$ cat config.mk
export PLATFORM = ihp-sg13g2
export DESIGN_NAME = inst_fetch
export DESIGN_NICKNAME = d
export VERILOG_FILES = /design/src/rtl/fetch_pkg.sv /design/src/rtl/perf_ctr.sv /design/src/rtl/inst_fetch.sv
export SDC_FILE = /design/constraint.sdc
export NUM_CORES = 1
export LEC_CHECK = 0
export BUFFER_PORTS_ARGS = -buffer_cell sg13g2_buf_2
export CORE_MARGIN = 20
export CORE_UTILIZATION = 36
export DETAILED_ROUTE_END_ITERATION = 8
export GPL_ROUTABILITY_DRIVEN = 0
export HOLD_SLACK_MARGIN = 0.15
export PLACE_DENSITY_LB_ADDON = 0.3
export SLEW_MARGIN = 20
export SYNTH_ARGS = -nofsm -noshare
export SYNTH_HDL_FRONTEND = slang
export SYNTH_SLANG_ARGS = --single-unit
$ cat constraint.sdc
create_clock -name clk -period 3.2 [get_ports clk]
set_clock_uncertainty 0.05 [all_clocks]
set_input_delay 0.64 -clock clk [delete_from_list [all_inputs] [get_ports clk]]
set_output_delay 0.64 -clock clk [all_outputs]
set_load 0.005 [all_outputs]
$ cat src/rtl/fetch_pkg.sv
// Shared definitions for the instruction-fetch stage: FSM encoding and
// instruction geometry constants.
package fetch_pkg;

  typedef enum logic [2:0] {
    IDLE  = 3'd0,
    BUSY  = 3'd1,
    DRAIN = 3'd2,
    FULL  = 3'd3,
    FAULT = 3'd4
  } fetch_state_t;

  localparam int INSTR_BYTES = 4;
  localparam int JT_W        = 26;

endpackage

$ cat src/rtl/perf_ctr.sv
// Free-running wrapping event counter with synchronous reset and an
// increment enable.
module perf_ctr #(
  parameter int CNT_W = 16
) (
  input  logic             clk,
  input  logic             rst,
  input  logic             inc,
  output logic [CNT_W-1:0] cnt
);

  logic [CNT_W-1:0] cnt_q, cnt_d;

  always_comb begin
    cnt_d = cnt_q;
    if (inc) cnt_d = cnt_q + CNT_W'(1);
  end

  always_ff @(posedge clk) begin
    if (rst) cnt_q <= '0;
    else     cnt_q <= cnt_d;
  end

  assign cnt = cnt_q;

endmodule

$ cat src/rtl/inst_fetch.sv
// Instruction-fetch stage: reads one word per PC over a req/ack memory port,
// holds it in an IR for decode and returns PC+4 / jump target / PC write-enable.
module inst_fetch #(
  parameter int ADDR_W = 32,
  parameter int DATA_W = 32,
  parameter int CNT_W  = 16
) (
  input  logic                       clk,
  input  logic                       rst,
  input  logic [ADDR_W-1:0]          pc_in,
  input  logic                       pc_valid,
  input  logic                       flush,
  output logic                       imem_req,
  output logic [ADDR_W-1:0]          imem_addr,
  input  logic                       imem_ack,
  input  logic [DATA_W-1:0]          imem_rdata,
  output logic [DATA_W-1:0]          ir_out,
  output logic                       ir_valid,
  input  logic                       ir_ready,
  output logic [ADDR_W-1:0]          pc_plus4,
  output logic [fetch_pkg::JT_W-1:0] jtarget,
  output logic                       pc_wen,
  output logic                       fault,
  output logic [CNT_W-1:0]           fetch_cnt
);

  import fetch_pkg::*;

  fetch_state_t      state_q, state_d;
  logic              req_q, req_d;
  logic [ADDR_W-1:0] addr_q, addr_d;
  logic [DATA_W-1:0] ir_q, ir_d;
  logic              vld_q, vld_d;
  logic [ADDR_W-1:0] pc4_q, pc4_d;
  logic              wen_q, wen_d;
  logic              fault_q, fault_d;
  logic              launch;
  logic              handoff;

  always_comb begin
    state_d = state_q;
    req_d   = req_q;
    addr_d  = addr_q;
    ir_d    = ir_q;
    vld_d   = vld_q;
    pc4_d   = pc4_q;
    wen_d   = 1'b0;
    fault_d = fault_q;
    launch  = 1'b0;
    handoff = 1'b0;

    case (state_q)
      IDLE: begin
        if (pc_valid && !flush) launch = 1'b1;
      end
      BUSY: begin
        if (flush) begin
          if (imem_ack) begin
            req_d   = 1'b0;
            state_d = IDLE;
          end else begin
            state_d = DRAIN;
          end
        end else if (imem_ack) begin
          req_d   = 1'b0;
          ir_d    = imem_rdata;
          pc4_d   = addr_q + ADDR_W'(INSTR_BYTES);
          vld_d   = 1'b1;
          wen_d   = 1'b1;
          state_d = FULL;
        end
      end
      // A request already on the bus is never retracted; wait out its ack.
      DRAIN: begin
        if (imem_ack) begin
          req_d   = 1'b0;
          state_d = IDLE;
        end
      end
      FULL: begin
        if (flush) begin
          vld_d   = 1'b0;
          state_d = IDLE;
        end else if (ir_ready) begin
          handoff = 1'b1;
          vld_d   = 1'b0;
          state_d = IDLE;
          if (pc_valid) launch = 1'b1;
        end
      end
      FAULT: begin
        if (flush) begin
          fault_d = 1'b0;
          state_d = IDLE;
        end
      end
      default: state_d = IDLE;
    endcase

    if (launch) begin
      addr_d = pc_in;
      if (|pc_in[1:0]) begin
        fault_d = 1'b1;
        state_d = FAULT;
      end else begin
        req_d   = 1'b1;
        state_d = BUSY;
      end
    end
  end

  always_ff @(posedge clk) begin
    if (rst) begin
      state_q <= IDLE;
      req_q   <= 1'b0;
      addr_q  <= '0;
      ir_q    <= '0;
      vld_q   <= 1'b0;
      pc4_q   <= '0;
      wen_q   <= 1'b0;
      fault_q <= 1'b0;
    end else begin
      state_q <= state_d;
      req_q   <= req_d;
      addr_q  <= addr_d;
      ir_q    <= ir_d;
      vld_q   <= vld_d;
      pc4_q   <= pc4_d;
      wen_q   <= wen_d;
      fault_q <= fault_d;
    end
  end

  perf_ctr #(.CNT_W(CNT_W)) u_fetch_ctr (
    .clk (clk),
    .rst (rst),
    .inc (handoff),
    .cnt (fetch_cnt)
  );

  assign imem_req  = req_q;
  assign imem_addr = addr_q;
  assign ir_out    = ir_q;
  assign ir_valid  = vld_q;
  assign pc_plus4  = pc4_q;
  assign jtarget   = ir_q[JT_W-1:0];
  assign pc_wen    = wen_q;
  assign fault     = fault_q;

endmodule

==> flow_summary.json, run 1 <==
{
  "nWellTaps": 0,
  "drc_errors": 0,
  "endpoint_kind": "flop",
  "finish.instance_area_um2": 15400,
  "dp_hpwl_um": 22500,
  "nFillCells": 1883,
  "grt_start_max_net_pins": 17,
  "regArea_um2": 5830,
  "reg2reg_to": "imem_addr[4]$_SDFFE_PP0P_",
  "drv_fanout": 1,
  "grt_pass1_vias": 6153,
  "grt_pass1_wl_um": 43100,
  "cap_violations": 0,
  "rsz0062_at_grt": "false",
  "vdd_ir_drop_max_uv": 6970,
  "setup_tns_ps": 0,
  "status": "finished, violations left",
  "hp-class": "flop to flop",
  "clockBufferDepth": 3,
  "die_x_um": 219,
  "post-route-period-util_pct": 62.7,
  "ys_ff_latch": 119,
  "path_max_fanout": 8,
  "setup_viol": 0,
  "port_buffers": 211,
  "fin_util_pct": 49.6,
  "violations": "fanout limit",
  "drive_gt1_share_pct": 27.4,
  "max_freq_ghz": 0.499,
  "hold_viol": 0,
  "finish.net_count": 1132,
  "antenna_found_initial": 0,
  "grt_util_all_layers_pct": 7.89,
  "final_max_slew_viol_count": 0,
  "yosysWarnings": 1,
  "worst_slew_pin_slew_ps": 492,
  "ctsHoldBuffers": 0,
  "dp_slack_ps": 820,
  "path_class": "primary input to flop",
  "cts_setup_buffers": 0,
  "ioPinCount": 212,
  "drt-pass1-iter-count": 4,
  "cts-root-buf": "buf_8",
  "rr_worst_depth": 9,
  "first_iter_violations": 255,
  "worstPathRequired_ps": 3390,
  "crit_start": "flush",
  "syn_avg_cell_area_um2": 16.3,
  "powerDensity_nw_per_um2": 280,
  "rrSetupSlack_ps": 1320,
  "postRouteAntennaNets": 0,
  "rr_startpoint": "state_q[2]$_SDFFE_PP0P_",
  "setup_ws_ps": 1190,
  "core_um2": 31000,
  "ys_types": 36,
  "globalRouteOverflowTotal": 0,
  "min_period_ps": 2010,
  "cp-start-kind": "primary input",
  "diodes": 0,
  "slew_headroom_pct": 80.4,
  "htree_levels": 5,
  "vias": 5834,
  "die_area_um2": 47800,
  "tritoncts": "done",
  "cp_data_arrival_time_ps": 2200,
  "rows": 46,
  "cts_made_buffers": 49,
  "dieHeight_um": 219,
  "multi_input_area_um2": 4550,
  "syn_inst": 704,
  "ctsResizeCount": 0,
  "cts.clk_slew.worst_paths_ps": 20,
  "areaGrowthSynthToFinish_pct": 33.7,
  "cp-endpoint": "imem_addr[4]$_SDFFE_PP0P_",
  "cts.sinks": 119,
  "synth-seq-area-share_pct": 50.7,
  "placed_area_um2": 13800,
  "clock_latency_ps": 370,
  "wl_um": 28000,
  "p_leak_nw": 1050,
  "netlist_area_um2": 11500,
  "vias_per_cell": 5.46,
  "initial_utilization_pct": 37.1,
  "post_drt_wl_per_cell_um": 26.2
}
==> metal layers <==
metal   part of all wire [%]  vias up  routed length [um]  GRT usage [%]
Metal2                    56     2622               15600           20.7
Metal4                   1.9        0                 523              0
Metal1                     -     3117                   -              -
Metal3                    42       95               11800           11.9
Metal5                     0        -                   0              0
==> flip-flops by register name (all words and copies together), names as in the netlist <==
name	count
imem_addr	32
imem_req	1
pc_plus4	32
fault	1
state_q	3
ir_out	32
u_fetch_ctr.cnt	16
ir_valid	1
pc_wen	1
==> critical path, stage by stage <==
cell     delay, ps
buf_2           90
nor2_2         120
buf_1          160
buf_1          190
and2_1         210
buf_1          190
buf_1          190
buf_1          210
nand3_1        130
a21oi_1         70
==> logic make-up after synthesis <==
family                 share of synthesized area, %
multiplexers                                  0.948
AND/OR/NAND/NOR                                22.8
XOR/XNOR                                       2.15
AO/OA/AOI/OAI                                  13.7
flip-flops                                     50.7
other                                        0.0632
buffers and inverters                          9.62
==> synthesized netlist by cell type <==
library cell / n / area share [%]
a21oi_1: 98 / 7.7
a21oi_2: 6 / 0.76
and2_1: 2 / 0.16
and3_1: 6 / 0.66
and4_1: 10 / 1.3
and4_2: 3 / 0.43
buf_1: 54 / 3.4
buf_16: 3 / 1.2
buf_2: 20 / 1.6
buf_4: 10 / 1.3
buf_8: 4 / 0.82
dfrbpq_1: 119 / 51
dlygate4sd2_1: 1 / 0.13
inv_1: 26 / 1.2
mux2_1: 6 / 0.95
nand2_1: 81 / 5.1
nand2_2: 2 / 0.19
nand2b_1: 2 / 0.16
nand3_1: 46 / 3.6
nand3b_1: 3 / 0.33
nand4_1: 25 / 2.4
nor2_1: 30 / 1.9
nor2_2: 2 / 0.19
nor2b_1: 3 / 0.24
nor2b_2: 1 / 0.11
nor3_1: 24 / 1.9
nor3_2: 13 / 1.8
nor4_1: 8 / 0.76
nor4_2: 3 / 0.57
o21ai_1: 66 / 5.2
or2_1: 2 / 0.16
or3_1: 6 / 0.66
or4_2: 1 / 0.14
tiehi: 1 / 0.063
xnor2_1: 10 / 1.3
xor2_1: 7 / 0.88
==> cell type report <==
class                   count  share of cell area [%]
repair buffers            281                    15.8
clock buffers              49                    9.79
multi-input cells         466                    29.6
inverters                  26                   0.921
tie cells                 119                    5.62
flip-flops and latches    119                    37.9
clock inverters             9                   0.319
==> worst min-delay path by stage <==
stage	slack [ps]	depth (start not counted)	to	start
3_5_place_dp	240	2	ir_out[26]$_SDFFE_PP0P_	ir_out[26]$_SDFFE_PP0P_
5_1_grt	260	2	pc_plus4[2]$_SDFFE_PP0P_	pc_plus4[2]$_SDFFE_PP0P_
4_1_cts	250	2	pc_plus4[2]$_SDFFE_PP0P_	pc_plus4[2]$_SDFFE_PP0P_
2_1_floorplan	220	2	pc_plus4[11]$_SDFFE_PP0P_	pc_plus4[11]$_SDFFE_PP0P_
3_3_place_gp	240	2	pc_plus4[1]$_SDFFE_PP0P_	pc_plus4[1]$_SDFFE_PP0P_
6_report	240	2	pc_plus4[2]$_SDFFE_PP0P_	pc_plus4[2]$_SDFFE_PP0P_
==> cells in the final DEF (no fill, tap or decap), drive strengths merged <==
cell type,synthesis,routed
xor2,7,7
nand2b,2,2
nor3,37,37
dfrbpq,119,119
a21oi,104,104
and2,2,2
o21ai,66,66
or2,2,2
and3,6,6
nor2,32,32
nand2,83,83
nand4,25,25
nand3b,3,3
or4,1,1
tiehi,1,119
nand3,46,46
nor4,11,11
or3,6,6
xnor2,10,10
nor2b,4,4
buf,91,330
and4,13,13
inv,26,35
mux2,6,6
==> metrics by stage <==
stage	power (W)	cells	hold WS [ps]
2_1_floorplan	0.00216	822	225
3_3_place_gp	0.00224	1011	235
3_5_place_dp	0.00224	1011	241
4_1_cts	0.00432	1069	248
5_1_grt	0.00443	1069	264
6_report	0.00430	1069	243
==> where the power goes <==
part / internal (W) / switching (W)
registers: 0.00205 / 0.0000220
clock network: 0.00149 / 0.000586
logic: 0.0000595 / 0.0000911
Power figures use the tool's default switching activity.
==> run 2, diff against run 1 <==
- clock period: 3.2 -> 1.9 ns (I/O delays scaled with it)
==> run 2 against run 1 <==
Effect of this change: the run still ends with fanout limit unresolved; sequential power increased by 69%; cell count up 7.2%; wire length is 5.5% higher; die area unchanged; combinational power up 130%; critical path type is now flop to flop; critical endpoint is now pc_plus4[24]$_SDFFE_PP0P_; largest cell class unchanged.
==> flow_summary.json, run 2 (synthesis results as in run 1) <==
{
  "mostFrequentLayoutCell": "buf_2",
  "worstPathRequired_ps": 2110,
  "cts-root-buf": "buf_8",
  "cts_setup_buffers": 0,
  "setup_ws_ps": 417,
  "rrSetupSlack_ps": 420,
  "port_buffers": 211,
  "clockBufferDepth": 3,
  "diodes": 0,
  "power_frac_comb_pct": 4.7,
  "setup_viol": 0,
  "swShare_pct": 16.2,
  "p_int_w": 0.00613,
  "netSwitchingPower_w": 0.00119,
  "drive_gt1_share_pct": 25.8,
  "worst_slew_pin_slew_ps": 371,
  "cp_slowest_stage_delay_ps": 340,
  "initial_utilization_pct": 37.1,
  "dp_hpwl_um": 22700,
  "vdd_ir_drop_max_uv": 6390,
  "min_period_ps": 1480,
  "wl_um": 29600,
  "vias_per_cell": 5.37,
  "setup_tns_ps": 0,
  "dieHeight_um": 219,
  "grt_pass1_wl_um": 44700,
  "violations": "fanout limit",
  "vias": 6156,
  "cp_slowest_cell": "nor4_2",
  "cp_data_arrival_time_ps": 1690,
  "final_cell_mix": "buf_2 (214), dfrbpq_1 (119), tiehi (119), a21oi_1 (98), nand2_1 (81)",
  "die_x_um": 219,
  "core_um2": 31000,
  "post_drt_wl_per_cell_um": 25.8,
  "cp-endpoint": "pc_plus4[24]$_SDFFE_PP0P_",
  "rsz0062_at_grt": "false",
  "drv_fanout": 1,
  "ioPinCount": 212,
  "p_leak_nw": 1010,
  "endpoint_kind": "flop",
  "drc_errors": 0,
  "max_freq_ghz": 0.674,
  "sequentialPowerShare_pct": 47.7,
  "areaGrowthSynthToFinish_pct": 43.8,
  "finish.net_count": 1209,
  "final_max_slew_viol_count": 0,
  "cap_violations": 0,
  "path_cells": "nand4_1, nor4_2, buf_1, and4_1, nor3_2",
  "clock_latency_ps": 380,
  "globalRouteOverflowTotal": 0,
  "power_frac_clock_pct": 47.6,
  "rows": 46,
  "post-route-period-util_pct": 78.1,
  "path_class": "flop to flop",
  "crit_start": "imem_addr[2]$_SDFFE_PP0P_",
  "status": "finished, violations left",
  "cp-start-kind": "flop",
  "grt_start_max_net_pins": 17,
  "power_w": 0.00732,
  "dp_slack_ps": 245,
  "hp-class": "primary input to flop",
  "path_max_fanout": 8,
  "cts.clk_slew.worst_paths_ps": 20,
  "tritoncts": "done",
  "nWellTaps": 0,
  "hold_viol": 0,
  "rr_worst_depth": 5,
  "powerDensity_nw_per_um2": 443,
  "first_iter_violations": 261,
  "rr_startpoint": "imem_addr[2]$_SDFFE_PP0P_",
  "antenna_found_initial": 0,
  "drt-pass1-iter-count": 4,
  "grt_util_all_layers_pct": 8.19,
  "slew_headroom_pct": 85.2,
  "cts_made_buffers": 49,
  "cts.sinks": 119,
  "grt_pass1_vias": 6427,
  "postRouteAntennaNets": 0,
  "htree_levels": 5,
  "die_area_um2": 47800,
  "reg2reg_to": "pc_plus4[24]$_SDFFE_PP0P_"
}
## run 2: layout make-up
class                           count  area, um^2
Clock buffer                       49        1500
Clock inverter                      9        49.0
Fill cell                        1787       14400
Inverter                           26         142
Multi-Input combinational cell    466        4550
Sequential cell                   119        5830
Tie cell                          119         864
Timing Repair Buffer              358        3590
## run 2: worst min-delay path by stage
| stage | to | cells after the start | slack, ps | startpoint |
|---|---|---|---|---|
| finish | imem_addr[0]$_SDFFE_PP0P_ | 3 | 170 | pc_in[0] |
| global route | imem_addr[0]$_SDFFE_PP0P_ | 3 | 160 | pc_in[0] |
| CTS | imem_addr[0]$_SDFFE_PP0P_ | 3 | 160 | pc_in[0] |
| detailed placement | pc_plus4[0]$_SDFFE_PP0P_ | 2 | 240 | pc_plus4[0]$_SDFFE_PP0P_ |
| global placement | pc_plus4[0]$_SDFFE_PP0P_ | 2 | 240 | pc_plus4[0]$_SDFFE_PP0P_ |
| floorplan | pc_plus4[11]$_SDFFE_PP0P_ | 2 | 220 | pc_plus4[11]$_SDFFE_PP0P_ |
## run 2: per-layer routing
metal   part of all wire [%]  vias to the layer above  GRT usage [%]  wire length, um
Metal1                     -                     3276              -                -
Metal2                    56                     2773           21.0            16400
Metal3                    42                      103           12.3            12300
Metal4                   2.7                        4          0.516              796
Metal5                 0.017                        -              0                5
## run 2: through the flow
stage	instances	hold WS, ps	util [%]	cell area (um^2)
after CTS	1146	158	53.4	16500
after floorplan	822	225	-	12300
after global placement	1025	239	45.0	13900
after detailed placement	1025	240	45.0	13900
after global routing	1146	158	53.4	16500
final	1146	171	53.4	16500
## run 2: power by group through the flow
stage	logic (W)	clock network, W	registers [W]
detailed placement	0.000256	0	0.00352
global placement	0.000254	0	0.00352
finish	0.000342	0.00349	0.00349
floorplan	0.000142	0	0.00350
global route	0.000378	0.00368	0.00349
CTS	0.000339	0.00354	0.00349
## run 2: repair_timing
action	4_1_cts	5_1_grt
endpoints found under the hold margin	63	0
hold buffers	63	0
gates resized for setup	0	0
## run 2: worst max-delay path: cells and delay by family, from the launching register on
kind	cells	cell delay, ps
DFF	1	270
buffers and inverters	1	250
and+or+nand+nor	4	810
==> run 3, diff against run 2 <==
- clock period: 1.9 -> 1.25 ns (I/O delays scaled with it)
==> run 3 against run 2 <==
Effect of this change: the run still ends with fanout limit unresolved; cell area rose by 5.1%; count of clock-buffer cells in the layout did not move; critical path depth rose by 2; power rose by 53%; hold slack improved by 16 ps; utilization rose by 2.7 points; first-iteration DRC count fell by 16%; highest routed layer is now Metal4; cell count rose by 5.8%; combinational power rose by 79%; wire length rose by 3.6%; sequential power rose by 51%.
==> flow_summary.json, run 3 (synthesis results as in run 1) <==
{
  "postRouteAntennaNets": 0,
  "nWellTaps": 0,
  "final_max_slew_viol_count": 0,
  "violations": "fanout limit",
  "clock_latency_ps": 370,
  "die_x_um": 219,
  "areaGrowthSynthToFinish_pct": 51.2,
  "diodes": 0,
  "worst_slew_pin_slew_ps": 251,
  "cp_data_arrival_time_ps": 1410,
  "die_area_um2": 47800,
  "cp-start-kind": "flop",
  "cts-root-buf": "buf_8",
  "vdd_ir_drop_max_uv": 10600,
  "rsz0062_at_grt": "true",
  "wl_um": 30600,
  "grt_pass1_wl_um": 45700,
  "endpoint_kind": "flop",
  "grt_util_all_layers_pct": 8.39,
  "vias": 6391,
  "finish.net_count": 1275,
  "ioPinCount": 212,
  "htree_levels": 5,
  "drv_fanout": 1,
  "crit_family": "simple AND/OR/NAND/NOR gates",
  "drive_gt1_share_pct": 28.5,
  "nFillCells": 1715,
  "antenna_found_initial": 0,
  "globalRouteOverflowTotal": 0,
  "drt-pass1-iter-count": 4,
  "power_w": 0.0112,
  "clockBufferDepth": 3,
  "cts.sinks": 119,
  "cp_slowest_cell": "and4_2",
  "max_freq_ghz": 0.827,
  "final_cell_mix": "buf_2 (237), dfrbpq_1 (119), tiehi (119), a21oi_1 (98), buf_1 (98)",
  "worstPathRequired_ps": 1450,
  "cts_made_buffers": 49,
  "initial_utilization_pct": 37.1,
  "powerDensity_nw_per_um2": 646,
  "cap_violations": 0,
  "core_um2": 31000,
  "path_cells": "nand4_1, buf_1, nor4_2, buf_8, buf_2, and4_2, nor3_2",
  "dieHeight_um": 219,
  "hp-class": "primary input to flop",
  "drc_errors": 0,
  "path_class": "flop to flop",
  "hold_viol": 0,
  "path_max_fanout": 8,
  "worst-path-buf-inv": 3,
  "tritoncts": "done",
  "mostFrequentLayoutCell": "buf_2",
  "cp_slowest_stage_delay_ps": 200,
  "p_leak_nw": 976,
  "port_buffers": 211,
  "rows": 46,
  "grt_pass1_vias": 6563,
  "vias_per_cell": 5.27,
  "status": "finished, violations left",
  "min_period_ps": 1210,
  "post-route-period-util_pct": 96.7,
  "grt_start_max_net_pins": 17,
  "first_iter_violations": 219,
  "setup_viol": 0,
  "slew_headroom_pct": 90.0,
  "dp_hpwl_um": 23400,
  "cts.clk_slew.worst_paths_ps": 30,
  "post_drt_wl_per_cell_um": 25.3,
  "dp_cells": 1079,
  "finalNonFillerCells": 1212
}
run 3: area by class of cell:
class / count / area [um^2] / area share, %
clock buffers: 49 / 1500 / 8.66
repair buffers: 424 / 4410 / 25.4
inverters: 26 / 142 / 0.814
clock inverters: 9 / 49.0 / 0.282
tie cells: 119 / 864 / 4.97
multi-input cells: 466 / 4580 / 26.4
flip-flops and latches: 119 / 5830 / 33.5
run 3: path summary, 6_finish.rpt:
check | start | to | slack (ps) | depth (start not counted)
hold / removal | flush | state_q[2]$_SDFFE_PP0P_ | 190 | 4
setup reg to reg | imem_addr[5]$_SDFFE_PP0P_ | pc_plus4[31]$_SDFFE_PP0P_ | 40 | 7
setup / recovery | imem_addr[5]$_SDFFE_PP0P_ | pc_plus4[31]$_SDFFE_PP0P_ | 40 | 7
hold reg to reg | ir_out[30]$_SDFFE_PP0P_ | ir_out[30]$_SDFFE_PP0P_ | 240 | 2
run 3: what timing repair did:
| item | CTS | global route |
|---|---|---|
| setup endpoints to repair | 0 | 40 |
| endpoints found under the hold margin | 68 | 0 |
| setup buffers | 0 | 9 |
| hold buffers | 66 | 0 |
| gates resized for setup | 0 | 7 |
run 3: report_power, final:
group | total (W) | switching [W] | internal, W
combinational | 0.000613 | 0.000302 | 0.000311
sequential | 0.00527 | 0.0000254 | 0.00525
clock | 0.00534 | 0.00153 | 0.00381
run 3: metal layers:
metal	share of wire, %	vias up	wire length [um]	GRT usage (%)
Metal2	56	2884	17300	21.9
Metal5	0	-	0	0
Metal1	-	3405	-	-
Metal4	2.0	0	605	0.147
Metal3	42	102	12700	12.6
run 3: worst reg2reg max path, delay by kind of cell (launching register included):
kind                   cells  stage delay [ps]
AND/OR/NAND/NOR            4              520
buffers and inverters      3              370
flip-flops                 1              170
run 3: metrics by stage:
step | util [%] | area (um^2) | hold WS (ps) | setup TNS (ps) | setup slack, ps
CTS | 55.7 | 17200 | 165 | 0 | 12.6
floorplan | - | 12300 | 225 | 0 | 11.7
global route | 56.1 | 17400 | 196 | -77.5 | -15.4
detailed placement | 47.2 | 14600 | 241 | -3850 | -79.7
global placement | 47.2 | 14600 | 236 | -1330 | -47.8
finish | 56.1 | 17400 | 186 | 0 | 41.0
